==> config.mk <==
export PLATFORM = asap7
export DESIGN_NAME = ascon_msg_feeder
export DESIGN_NICKNAME = d
export VERILOG_FILES = /design/src/rtl/ascon_msg_feeder.sv
export SDC_FILE = /design/constraint.sdc
export NUM_CORES = 1
export LEC_CHECK = 0
export BUFFER_PORTS_ARGS = -buffer_cell BUFx2_ASAP7_75t_R
export CORE_MARGIN = 1.5
export CORE_UTILIZATION = 43
export CORNER = WC
export CTS_CLUSTER_SIZE = 40
export DETAILED_ROUTE_END_ITERATION = 7
export HOLD_SLACK_MARGIN = 12.0
export PLACE_DENSITY = 0.67
export REMOVE_ABC_BUFFERS = 1
export SKIP_LAST_GASP = 1
export SYNTH_ARGS = -nofsm -noshare
export SYNTH_HDL_FRONTEND = slang
export SYNTH_SLANG_ARGS = --single-unit
==> constraint.sdc <==
# times in ps, capacitances in fF
create_clock -name clk -period 506 [get_ports clk]
set_input_delay 101.2 -clock clk [delete_from_list [all_inputs] [get_ports clk]]
set_output_delay 101.2 -clock clk [all_outputs]
set_load 5 [all_outputs]
==> src/rtl/ascon_msg_feeder.sv <==
// Ascon hash message front-end: packs a length-prefixed byte stream into padded 64-bit rate blocks.
// Define ASCON_FEEDER_LE_EN for little-endian slot packing with pad byte 0x01.
module ascon_msg_feeder #(
    parameter int BW = 64
) (
    input  logic          clk,
    input  logic          rstn,
    input  logic          cmd_valid,
    input  logic [7:0]    cmd_len,
    output logic          cmd_ready,
    input  logic [7:0]    byte_in,
    input  logic          byte_valid,
    output logic          byte_ready,
    output logic          start,
    output logic [7:0]    msg_length,
    output logic [BW-1:0] block_out,
    output logic          block_valid,
    input  logic          block_ready,
    output logic          busy
);

    if (BW != 64) begin : g_bw_check
        $error("ascon_msg_feeder: only BW = 64 is supported");
    end

`ifdef ASCON_FEEDER_LE_EN
    localparam logic [7:0] PAD = 8'h01;
`else
    localparam logic [7:0] PAD = 8'h80;
`endif

    typedef enum logic [1:0] {
        S_IDLE,
        S_START,
        S_FILL,
        S_EMIT
    } state_t;

    state_t        state_q, state_d;
    logic [3:0]    idx_q, idx_d;
    logic [7:0]    rem_q, rem_d;
    logic [7:0]    len_q, len_d;
    logic [BW-1:0] blk_q, blk_d;
    logic          last_q, last_d;
    logic [5:0]    slot_lsb;

    // Bit offset of the slot addressed by idx; idx never exceeds 7 while filling.
    always_comb begin
`ifdef ASCON_FEEDER_LE_EN
        slot_lsb = {idx_q[2:0], 3'b000};
`else
        slot_lsb = {~idx_q[2:0], 3'b000};
`endif
    end

    always_ff @(posedge clk) begin
        if (!rstn) begin
            state_q <= S_IDLE;
            idx_q   <= '0;
            rem_q   <= '0;
            len_q   <= '0;
            blk_q   <= '0;
            last_q  <= 1'b0;
        end else begin
            state_q <= state_d;
            idx_q   <= idx_d;
            rem_q   <= rem_d;
            len_q   <= len_d;
            blk_q   <= blk_d;
            last_q  <= last_d;
        end
    end

    always_comb begin
        state_d = state_q;
        idx_d   = idx_q;
        rem_d   = rem_q;
        len_d   = len_q;
        blk_d   = blk_q;
        last_d  = last_q;
        case (state_q)
            S_IDLE: begin
                if (cmd_valid) begin
                    state_d = S_START;
                    len_d   = cmd_len;
                    rem_d   = cmd_len;
                    idx_d   = '0;
                    blk_d   = '0;
                    last_d  = 1'b0;
                end
            end
            S_START: state_d = S_FILL;
            S_FILL: begin
                if (rem_q != 8'd0) begin
                    if (byte_valid) begin
                        blk_d[slot_lsb +: 8] = byte_in;
                        idx_d = idx_q + 4'd1;
                        rem_d = rem_q - 8'd1;
                        if (idx_q == 4'd7) begin
                            state_d = S_EMIT;
                            last_d  = 1'b0;
                        end
                    end
                end else begin
                    // Slots above idx are still zero from the last clear.
                    blk_d[slot_lsb +: 8] = PAD;
                    state_d = S_EMIT;
                    last_d  = 1'b1;
                end
            end
            S_EMIT: begin
                if (block_ready) begin
                    if (last_q) begin
                        state_d = S_IDLE;
                    end else begin
                        blk_d   = '0;
                        idx_d   = '0;
                        state_d = S_FILL;
                    end
                end
            end
            default: state_d = S_IDLE;
        endcase
    end

    assign cmd_ready   = (state_q == S_IDLE);
    assign busy        = (state_q != S_IDLE);
    assign start       = (state_q == S_START);
    assign byte_ready  = (state_q == S_FILL) && (rem_q != 8'd0);
    assign block_valid = (state_q == S_EMIT);
    assign block_out   = blk_q;
    assign msg_length  = len_q;

endmodule

Yosys cells after proc, flatten, opt, wreduce, memory -nomap -nowiden:

Index checks and enable logic that the tools add are counted.

* bitwise operators: 1
* reduce and logical (&&, ||, !) cells: 12
* shift-type cells: 3
* equality and inequality tests: 11
* add/sub/neg operators: 3
* mux-type cells: 30

Operators by type and width (count)
* 64-bit two-way mux: 5
* 64-bit case mux with 3 select lines: 1
* 64-bit bitwise mux: 2
* 8-bit by 8-bit variable shift with 64-bit output, first input constant: 1
* 8-bit by 8-bit variable part select with 64-bit output: 1
* 8-bit by 8-bit variable part select with 64-bit output, first input constant: 1
* 8-bit two-way mux: 3
* 4-bit two-way mux: 5
* 8-bit case mux with 2 select lines: 1
* 2-bit two-way mux: 6
* 4-bit case mux with 3 select lines: 1
* 4-bit AND reduction: 3
* 2-bit inequality test, second input constant: 4
* 6-bit negation with 8-bit output: 1
* 2-bit case mux with 4 select lines: 1
* 8-bit nonzero test: 1
* 8-bit by 1-bit subtractor with 8-bit output, second input constant: 1
* 3-bit inequality test, second input constant: 2
* 6-bit AND reduction: 1
* 5-bit AND reduction: 1
* 4-bit by 1-bit adder with 4-bit output, second input constant: 1
* 2-bit == test, second input constant: 2
* 4-bit by 3-bit == test with 1-bit output, second input constant: 1
* 1-bit two-way mux: 4
* other kinds (9): 10

* input port bits: 21
* output and inout bits: 77
* bits in registers: 87
* logic and storage cells: 66

Longest topological paths before layout:

Gate-level depths: netlist (run 1).

* depth in word-level cells: 7
* mapped depth: 8
* mapped depth without buffers: 5

Worst setup path after synthesis (run 1):

OpenSTA, ideal clock, no wires.

* kind: input to register
* start point: input byte_valid
* end point: register blk_q[17] (netlist: block_out[17])
* data arrival time: 386.2 ps
* stages on the path: 8
* required time: 477.7 ps
* setup time: 28.3 ps
* buffers on the path: 3
* path slack: 91.5 ps
* cell sequence: BUFx3 INVx1 AND3x1 BUFx3 AOI221x1 BUFx3 AND3x1 OA21x2

* longest elaborated chain between the ends: 2

RTL lines
* start: declaration: RTL line 12 `input logic byte_valid,`
* 3-bit inequality test (no line)
* 5-bit AND reduction (no line)
* end signal: assignment: RTL line 69 `blk_q <= blk_d;`
* end: declaration: RTL line 43 `logic [BW-1:0] blk_q, blk_d;`

No other way between the ends.
A chain may end at the register's enable or synchronous reset.

Final worst setup path (run 1):

* start point: register state_q[0]
* end point: output byte_ready

* longest elaborated chain between the ends: 2

RTL lines
* start: declaration: RTL line 39 `state_t state_q, state_d;`
* start signal: assignment: RTL line 65 `state_q <= state_d;`
* 2-bit == test: RTL line 129 `assign byte_ready = (state_q == S_FILL) && (rem_q != 8'd0);`
* 1-bit logical AND: RTL line 129
* end: declaration: RTL line 13 `output logic byte_ready,`

No other way between the ends.

==> results of run 1 <==
==> cell usage in the layout (no fill, tap or decap), drive strengths merged <==
cell type  netlist  routed
AND5             5       5
AOI21            4       4
OR3             11      11
AO33             1       1
OR5              1       1
DFFHQN          87      87
AO32            48      48
OAI21            2       2
AOI221           3       3
NOR2            18      18
AND2            55      55
AO221            5       5
NAND2           12      12
OR2              7       7
OR4              1       1
AND3            29      29
AOI211           1       1
INV             98     102
BUF             67     131
OA211            8       8
AND4            11      11
OA21            12      12
OAI22           14      14
AO21            19      19
AO22             3       3
==> per-layer routing <==
layer / share of wire / up-vias
M1: - / 1873
M2: 0.40 / 2449
M3: 0.47 / 306
M4: 0.10 / 57
M5: 0.033 / 0
M6: 0 / 0
M7: 0 / -
==> registers in the layout, summed over array words and instances, names as in the netlist <==
| signal | count |
|---|---|
| state_q | 2 |
| last_q | 1 |
| msg_length | 8 |
| block_out | 64 |
| rem_q | 8 |
| idx_q | 4 |
==> power by group through the flow <==
stage	registers, W	logic, W	clock network [W]
2_1_floorplan	0.000179	0.0000679	0
3_3_place_gp	0.000178	0.0000941	0
3_5_place_dp	0.000178	0.0000949	0
4_1_cts	0.000171	0.0000961	0.000113
5_1_grt	0.000172	0.000104	0.000118
6_report	0.000172	0.0000995	0.000111
==> through the flow <==
stage	util	setup TNS, ps	cell area (µm²)	hold slack [ps]	total power, W
2_1_floorplan	-	-482.5	58.79	101.3	0.0002473
3_3_place_gp	0.4822	0	69.60	99.88	0.0002724
3_5_place_dp	0.4822	0	69.60	99.83	0.0002734
4_1_cts	0.4975	0	71.81	41.20	0.0003810
5_1_grt	0.5007	0	72.27	37.21	0.0003942
6_report	0.5007	0	72.27	42.64	0.0003824
==> repair_timing <==
| action | 4_1_cts | 5_1_grt |
|---|---|---|
| pin swaps | 1 | 1 |
| resized for setup | 1 | 2 |
| setup buffers | 1 | 6 |
| setup endpoints to repair | 1 | 12 |
==> critical path, delay by kind of cell (launching register included) <==
kind	cells	cell delay [ps]
buffers and inverters	1	42
DFF	1	130
and+or+nand+nor	2	115
==> worst max-delay path by stage <==
stage,end,slack [ps]
finish,byte_ready,20
global route,byte_ready,6
CTS,byte_ready,1
detailed placement,block_out[17],33
global placement,block_out[19],52
floorplan,block_out[23],-38
==> Yosys cell counts (2+ instances only) <==
master	n	share of area
AOI21x1	4	0.0073
INVx1	97	0.066
BUFx6f	2	0.0045
AND3x1	29	0.040
AO22x1	3	0.0061
NAND2x1	11	0.015
OAI21x1	2	0.0036
OA211x2	8	0.015
OA21x2	12	0.019
NOR2x1	18	0.025
OR2x2	7	0.0096
AO21x1	19	0.026
AOI221x1	3	0.0096
AO32x1	48	0.087
BUFx2	46	0.052
BUFx3	19	0.026
AND5x1	4	0.0073
AND2x2	35	0.048
AND4x1	11	0.018
DFFHQNx1	87	0.40
AND2x4	20	0.045
OAI22x1	14	0.032
OR3x1	11	0.015
AO221x1	4	0.0091
==> layout make-up <==
cell class                 count  area (µm²)
clock buffer                  12       1.677
clock inverter                 4      0.3937
fill                         750       72.07
inverter                      98       4.316
multi-input combinational    270       29.16
sequential                    87       25.38
tap                           88       2.566
timing repair buffer         119       8.777
==> cell families (layout without fill, tap and decap cells) <==
kind of cell,after synthesis,after routing,share of synthesized area
AOI/OAI and AO/OA,120,120,0.2220
buffers and inverters,165,233,0.1501
DFF,87,87,0.3958
and+or+nand+nor,150,150,0.2320
==> impl_results.md, run 1 <==
- Area Overhead vs Synth: 12.76%
- Root Driver: BUFx4
- Clock Power Share: 0.291
- Row count: 44
- CP Launch Type: flip-flop
- NetSw: around 0.00012 W
- Switching fraction of total power: 0.3232
- Place WS: ~33 ps
- Remaining Overflow, GRT: 0
- First-pass detailed-route iteration total: 4
- WP data arrival: approximately 380 ps
- Die X: approximately 15 µm
- DRT antenna net count: 0
- Combinational power share: 0.260
- Final wirelength: 1.384 mm
- Largest net degree at the start of global routing: between 50 and 60
- Synth Area per Inst: between 0.1 and 0.15 µm²
- Synthesized flop and latch total: 87
- Max incr delay on CP: between 100 and 150 ps
- Pwr dens: around 5300 nW/µm²
- Vias in the first global route: around 4.3k
- Nets@finish: 606
- Placed cells: 655
- Slowest cell on crit path: DFFHQNx2
- Die H: about 15 µm
- Via count: roughly 4.7k
- M4 Use GR: 0.02514
- Ys async rst share: 0
- Worst-skew pair later-pin latency: 95 ps
- Worst setup path startpoint: state_q[0]
- Crit. End Element: output port
- I/O Buffers: 97
- Seq pwr share: 0.448
- Post-Syn Instances: between 500 and 600
- Starting DRT DRC Count: around 120
- Critical path class: reg -> out
- Tightest Hold Check Type: in -> reg
- CTS clk-pin slew, worst paths: 42 ps
- Share of cells above drive strength 1: 0.3780
- Worst-path cell chain: AND2x4 > AND2x2 > BUFx2
- RSZ-0062 raised after global routing: no
- Worst Clk Skew: between 6 and 7 ps
- Max_cap viols: 0
- Slew HR: 0.5322
- Distinct cells, synth: 32
- Reg2reg start: state_q[0]
- Gr busiest metal: M2
- Most used DFF post-synth: DFFHQNx1
- Netlist Area Pre-Place: 64.09 µm²
- Starting Density: 0.4440
- Endpoints failing hold: 0
- Die ar.: 231.3 µm²
- Wire per inst: slightly above 2 µm
- Worst slew pin tran: 149.7 ps
- Crit path time final: just under 500 ps
- I/O pin count: 98
- Hold EP: state_q[0]
- WHS Path Cells: 3
- Outcome: complete, no violations
- First-pass GRT wire length: between 2 and 2.5 mm
- M2 WL: 548 µm
- M4 wire length: around 140 µm
- Gpl congestion: approximately 0.57
- Core area: roughly 140 µm²
- Peak VDD IR: between 0.002 and 0.0025 V
- Gr usage total: 0.07116
- Max frequency: a little over 2000 MHz
- Final setup margin: 20.48 ps
- Clock buffer depth: 2
- CTS Buf Count: 9
- M2 usage: 0.1610
- Worst R2R Path Depth: 6
- # clock sinks: a little under 90
- Synth warn: 1
- Hold-fix buffers, CTS: 0
- Int Power: 0.0002578 W
- Total number of H-tree levels: 3
- Via density: 6.910
- DR WL M3: 647 µm
- CP max FO: 26
- Post-Layout Cell Count: 678
- Grt M3 use: 0.1391
- HPWL Detailed: 1.033 mm
- Required time worst endpoint: between 400 and 500 ps
- Drt drc: 0
- CTS tree: done
- Worst r2r dst: block_out[9]
- Max Slew Vio Count: 0
- HP Start: block_ready
- # setup viols final: 0
- Antenna Diode Count: 0
- Flop-to-flop setup slack: around 37 ps
- Pleak: ~1000 nW
- Period utilization: 0.9595
- Sequential area share after synthesis: 0.3958
(Power assumes the default switching activity.)
==> inputs of run 2 (changes only) <==
- PLACE_DENSITY: 0.67 -> 0.66
==> run 2 against run 1 <==
Register-to-register slack worse by 18 ps. Largest cell class unchanged. Non-clock buffer count is 5 lower. Critical path type unchanged. Largest power group unchanged. Flip-flop and latch count stayed put.
==> impl_results.md, run 2 (same netlist as run 1, synthesis figures left out) <==
- Setup TNS Final: 0 ps (unchanged)
- Die H: 15.21 µm (unchanged)
- Nets@finish: 601 (was 606)
- Period utilization: 0.9703 (was 0.9595)
- Switching fraction of total power: 0.3232 (about the same)
- Starting DRT DRC Count: 178 (was 118)
- Place WS: 46.93 ps (was 33.08 ps)
- Leading cell types in the layout, fill and taps excluded: BUFx2, INVx1, DFFHQNx1 (unchanged)
- RSZ-0062 raised after global routing: no (unchanged)
- CTS tree: done (unchanged)
- Clock buffer depth: 2 (unchanged)
- Required time worst endpoint: 405 ps (about the same)
- DRT antenna net count: 0 (unchanged)
- Core area: 144.3 µm² (unchanged)
- # setup viols final: 0 (unchanged)
- Wire per inst: 2.025 µm (was 2.041 µm)
- M2 WL: 545 µm (was 548 µm)
- Gpl congestion: 0.5580 (was 0.5664)
- Pwr dens: 5190 nW/µm² (was 5291 nW/µm²)
- I/O Buffers: 97 (unchanged)
- Endpoints failing hold: 0 (unchanged)
- HP Start: block_ready (unchanged)
- Crit. End Element: output port (unchanged)
- Gr usage total: 0.07133 (was 0.07116)
- Largest net degree at the start of global routing: 43 (was 55)
- Starting Density: 0.4440 (unchanged)
- Hold-fix buffers, CTS: 0 (unchanged)
- Critical path class: reg -> out (unchanged)
- Clock Power Share: 0.281 (was 0.291)
- Total chip power: 0.0003724 W (was 0.0003824 W)
- Drt drc: 0 (unchanged)
- Layout filler cell count: 751 (was 750)
- First-pass GRT wire length: 2.138 mm (was 2.140 mm)
- Share of cells above drive strength 1: 0.3709 (was 0.3780)
- Vias in the first global route: 4308 (was 4347)
- Int Power: 0.0002510 W (was 0.0002578 W)
- First-pass detailed-route iteration total: 6 (was 4)
- M4 wire length: 142 µm (unchanged)
- Total number of H-tree levels: 3 (unchanged)
- Combinational power share: 0.259 (was 0.260)
- FF+latch area: 25.37 µm² (was 25.38 µm²)
- Via density: 7.052 (was 6.910)
- Root Driver: BUFx4 (unchanged)
- I/O pin count: 98 (unchanged)
- CTS clk-pin slew, worst paths: 41 ps (was 42 ps)
- Pleak: 986.3 nW (was 996.1 nW)
- WP data arrival: 390 ps (was 384 ps)
- Row count: 44 (unchanged)
- Die X: 15.21 µm (unchanged)
- Max Slew Vio Count: 0 (unchanged)
- Max reg flops: 64 (unchanged)
- Worst setup path startpoint: rem_q[2] (was state_q[0])
- CTS Buf Count: 9 (unchanged)
- Area Overhead vs Synth: 11.94% (was 12.76%)
- Max_cap viols: 0 (unchanged)
- Worst-skew pair later-pin latency: 96 ps (was 95 ps)
- DR WL M3: 632 µm (was 647 µm)
- Peak VDD IR: 0.001646 V (was 0.002185 V)
- Max frequency: 2037 MHz (was 2060 MHz)
- Outcome: complete, no violations (unchanged)
- Worst Clk Skew: 7.966 ps (was 6.851 ps)
- Final wirelength: 1.363 mm (was 1.384 mm)
- Reg2reg start: rem_q[2] (was state_q[0])
- HPWL Detailed: 1.041 mm (was 1.033 mm)
- Crit path time final: 491.0 ps (was 485.5 ps)
- CP Launch Type: flip-flop (unchanged)
- # clock sinks: 87 (unchanged)
- Via count: 4746 (was 4685)
- Slew HR: 0.5394 (was 0.5322)
- Antenna Diode Count: 0 (unchanged)
- Remaining Overflow, GRT: 0 (unchanged)
- Area of the multi-input gates: 29.16 µm² (unchanged)
- Die ar.: 231.3 µm² (unchanged)
- Most common cell after layout, fill and taps aside: BUFx2 (unchanged)
- NetSw: 0.0001203 W (was 0.0001236 W)
- Worst slew pin tran: 147.4 ps (was 149.7 ps)
- CP max FO: 10 (was 26)
- Tightest Hold Check Type: in -> reg (unchanged)
- Seq pwr share: 0.460 (was 0.448)
- Final setup margin: 15.00 ps (was 20.48 ps)
## run 2: cell count changes in the layout (fill, tap and decap cells not counted)
cell and delta:
BUFx5 +1, DFFHQNx2 -1, BUFx2 -3, INVx6 -1, BUFx10 -1, DFFHQNx1 +1
BUFx3 -1
## run 2: critical path, stage by stage (launching register included)
cell and delay, ps:
DFFHQNx1 102, AND5x2 90, NAND2x2 22, AND2x2 36, BUFx2 43
## run 2: area by class of cell
class	instances	share of cell area
clock inverters	3	0.003861
well taps	88	0.03577
repair buffers	114	0.1177
inverters	98	0.06015
flip-flops and latches	87	0.3536
clock buffers	13	0.02256
multi-input cells	270	0.4064
## run 2: through the flow
| stage | hold slack (ps) | cells | utilization | instance area (µm²) |
|---|---|---|---|---|
| 3_5_place_dp | 99.76 | 655 | 0.4825 | 69.65 |
| 3_3_place_gp | 99.79 | 655 | 0.4825 | 69.65 |
| 5_1_grt | 39.94 | 673 | 0.4971 | 71.75 |
| 4_1_cts | 43.90 | 673 | 0.4971 | 71.75 |
| 6_report | 44.40 | 673 | 0.4971 | 71.75 |
| 2_1_floorplan | 101.3 | 455 | - | 58.79 |
## run 2: final timing paths
path	slack, ps	endpoint	cells after the start
worst max-delay path	15	byte_ready	4
worst min-delay path	44	state_q[0]	3
worst max register to register	18	block_out[4]	7
worst min register to register	100	block_out[40]	2
## run 2: what timing repair did
item | CTS | global route
setup buffers | 2 | 0
setup endpoints to repair | 1 | 0
resized for setup | 1 | 0
## run 2: metal layers
| layer | global-route usage | part of all wire |
|---|---|---|
| M2 | 0.1633 | 0.40 |
| M5 | 0.01878 | 0.032 |
| M7 | 0 | 0 |
| M6 | 0 | 0 |
| M4 | 0.02925 | 0.10 |
| M3 | 0.1366 | 0.46 |
## run 2: power by group through the flow
| stage | Sequential, W | Combinational [W] | Clock (W) |
|---|---|---|---|
| after floorplan | 0.000179 | 0.0000679 | 0 |
| after global placement | 0.000178 | 0.0000941 | 0 |
| after detailed placement | 0.000178 | 0.0000948 | 0 |
| after CTS | 0.000171 | 0.0000964 | 0.000106 |
| after global routing | 0.000172 | 0.000101 | 0.000111 |
| final | 0.000171 | 0.0000966 | 0.000104 |
==> inputs of run 3 (changes only) <==
- CORE_ASPECT_RATIO: default -> 1.2
- SETUP_SLACK_MARGIN: default -> 50.0
==> run 3 against run 2 <==
Sequential power is essentially flat. Global-route usage grew 0.21 points. Critical path depth shrank 1. Utilization is essentially flat. Register-to-register slack gained 40 ps. Setup slack gained 38 ps. First-iteration DRC count shrank 43%. Critical endpoint unchanged. Largest cell class unchanged.
==> impl_results.md, run 3 (same netlist as run 1, synthesis figures left out) <==
- Remaining Overflow, GRT: 0 (unchanged)
- FF+latch area: 25.38 µm² (was 25.37 µm²)
- I/O Buffers: 97 (unchanged)
- Gr usage total: 0.07348 (was 0.07133)
- Int Power: 0.0002446 W (was 0.0002510 W)
- First-pass detailed-route iteration total: 4 (was 6)
- Final setup margin: 53.39 ps (was 15.00 ps)
- Pwr dens: 5011 nW/µm² (was 5190 nW/µm²)
- Row count: 49 (was 44)
- Reg2reg start: rem_q[3] (was rem_q[2])
- RSZ-0062 raised after global routing: yes (was no)
- Largest net degree at the start of global routing: 32 (was 43)
- Area of the multi-input gates: 29.31 µm² (was 29.16 µm²)
- # clock sinks: 87 (unchanged)
- WHS Path Cells: 3 (unchanged)
- Worst r2r dst: block_out[52] (was block_out[4])
- Required time worst endpoint: 405 ps (about the same)
- Max frequency: 2209 MHz (was 2037 MHz)
- CTS Buf Count: 9 (unchanged)
- CTS clk-pin slew, worst paths: 39 ps (was 41 ps)
- Max Slew Vio Count: 0 (unchanged)
- Crit. End Element: output port (unchanged)
- I/O pin count: 98 (unchanged)
- Starting Density: 0.4355 (was 0.4440)
- M2 WL: 540 µm (was 545 µm)
- Root Driver: BUFx4 (unchanged)
- Nets@finish: 616 (was 601)
- Worst slew pin tran: 149.0 ps (was 147.4 ps)
- Combinational power share: 0.282 (was 0.259)
- Pleak: 1010 nW (was 986.3 nW)
- Vias in the first global route: 4444 (was 4308)
- CP Launch Type: flip-flop (unchanged)
- NetSw: 0.0001213 W (was 0.0001203 W)
- Die H: 16.37 µm (was 15.21 µm)
- Drt drc: 0 (unchanged)
- Clock Power Share: 0.252 (was 0.281)
- Die ar.: 231.6 µm² (was 231.3 µm²)
- Area Overhead vs Synth: 14.22% (was 11.94%)
- Via count: 4671 (was 4746)
- Setup TNS Final: 0 ps (unchanged)
- Place WS: 29.70 ps (was 46.93 ps)
- Switching fraction of total power: 0.3306 (was 0.3232)
- Clock buffer depth: 2 (unchanged)
- Share of cells above drive strength 1: 0.3957 (was 0.3709)
- Seq pwr share: 0.466 (was 0.460)
- Most common cell after layout, fill and taps aside: BUFx2 (unchanged)
- CTS tree: done (unchanged)
- Core area: 147.2 µm² (was 144.3 µm²)
- Via density: 6.702 (was 7.052)
- Worst Clk Skew: 6.266 ps (was 7.966 ps)
- CP max FO: 22 (was 10)
- DR WL M3: 683 µm (was 632 µm)
- Outcome: complete, no violations (unchanged)
- First-pass GRT wire length: 2.204 mm (was 2.138 mm)
- Flop-to-flop setup slack: 58 ps (was 18 ps)
- Max_cap viols: 0 (unchanged)
- Tightest Hold Check Type: in -> reg (unchanged)
- Die X: 14.15 µm (was 15.21 µm)
- M4 wire length: 128 µm (was 142 µm)
- Hold EP: state_q[0] (unchanged)
- WP data arrival: 351 ps (was 390 ps)
- Critical path class: reg -> out (unchanged)
- Top sig layer: M5 (unchanged)
- Max reg flops: 64 (unchanged)
- Peak VDD IR: 0.002117 V (was 0.001646 V)
- Starting DRT DRC Count: 101 (was 178)
- DRT antenna net count: 0 (unchanged)
- # setup viols final: 0 (unchanged)
- HP Start: block_ready (unchanged)
- Period utilization: 0.8945 (was 0.9703)
- Total number of H-tree levels: 3 (unchanged)
- Final wirelength: 1.398 mm (was 1.363 mm)
- Slew HR: 0.5345 (was 0.5394)
- Layout filler cell count: 771 (was 751)
- Antenna Diode Count: 0 (unchanged)
- Worst R2R Path Depth: 6 (was 7)
- Endpoints failing hold: 0 (unchanged)
- Leading cell types in the layout, fill and taps excluded: BUFx2, INVx1, DFFHQNx1 (unchanged)
- Crit path time final: 452.6 ps (was 491.0 ps)
- Worst-skew pair later-pin latency: 93 ps (was 96 ps)
- HPWL Detailed: 1.052 mm (was 1.041 mm)
- Gpl congestion: 0.5322 (was 0.5580)
- Wire per inst: 2.006 µm (was 2.025 µm)
-- run 3: cell type report --
cell class              count  share of cell area
multi-input cells         270              0.4003
repair buffers            129              0.1332
clock inverters             4            0.004780
clock buffers              11             0.01693
inverters                  98             0.05895
well taps                  98             0.03904
flip-flops and latches     87              0.3467
-- run 3: critical path, cell delays in order, from the launching register on --
cell      delay, ps
DFFHQNx2        115
AND2x6           61
AND2x2           43
BUFx3            37
-- run 3: power groups by stage --
stage | Sequential [W] | Clock, W | Combinational, W
2_1_floorplan | 0.000179 | 0 | 0.0000679
4_1_cts | 0.000171 | 0.0000934 | 0.000101
6_report | 0.000171 | 0.0000926 | 0.000103
3_5_place_dp | 0.000179 | 0 | 0.0000956
5_1_grt | 0.000171 | 0.0000985 | 0.000108
3_3_place_gp | 0.000179 | 0 | 0.0000948
-- run 3: through the flow --
step / total power, W / cells / cell area (µm²) / hold WS [ps] / util
after floorplan: 0.0002473 / 455 / 58.79 / 101.3 / -
after global placement: 0.0002733 / 668 / 70.26 / 99.16 / 0.4774
after detailed placement: 0.0002743 / 668 / 70.26 / 99.86 / 0.4774
after CTS: 0.0003655 / 693 / 72.78 / 45.03 / 0.4946
after global routing: 0.0003780 / 697 / 73.21 / 46.31 / 0.4974
final: 0.0003669 / 697 / 73.21 / 50.26 / 0.4974
-- run 3: repair_timing --
action | CTS | global route
setup endpoints to repair | 52 | 46
gates resized for setup | 6 | 9
pin swaps | 2 | 2
setup buffers | 10 | 4
hold buffers | 0 | 0
-- run 3: worst max path at each step --
stage | startpoint | end | slack (ps) | cells after the start
floorplan | rem_q[0] | block_out[23] | -38 | 5
global placement | state_q[0] | block_out[21] | 45 | 6
detailed placement | state_q[0] | block_out[19] | 30 | 6
CTS | rem_q[3] | byte_ready | 43 | 4
global route | rem_q[3] | byte_ready | 42 | 4
finish | state_q[0] | byte_ready | 53 | 3
-- run 3: metal layers --
metal / vias to the layer above / global-route usage
M2: 2463 / 0.1580
M6: 0 / 0
M3: 266 / 0.1535
M4: 50 / 0.02698
M1: 1892 / -
M5: 0 / 0.01771
M7: - / 0
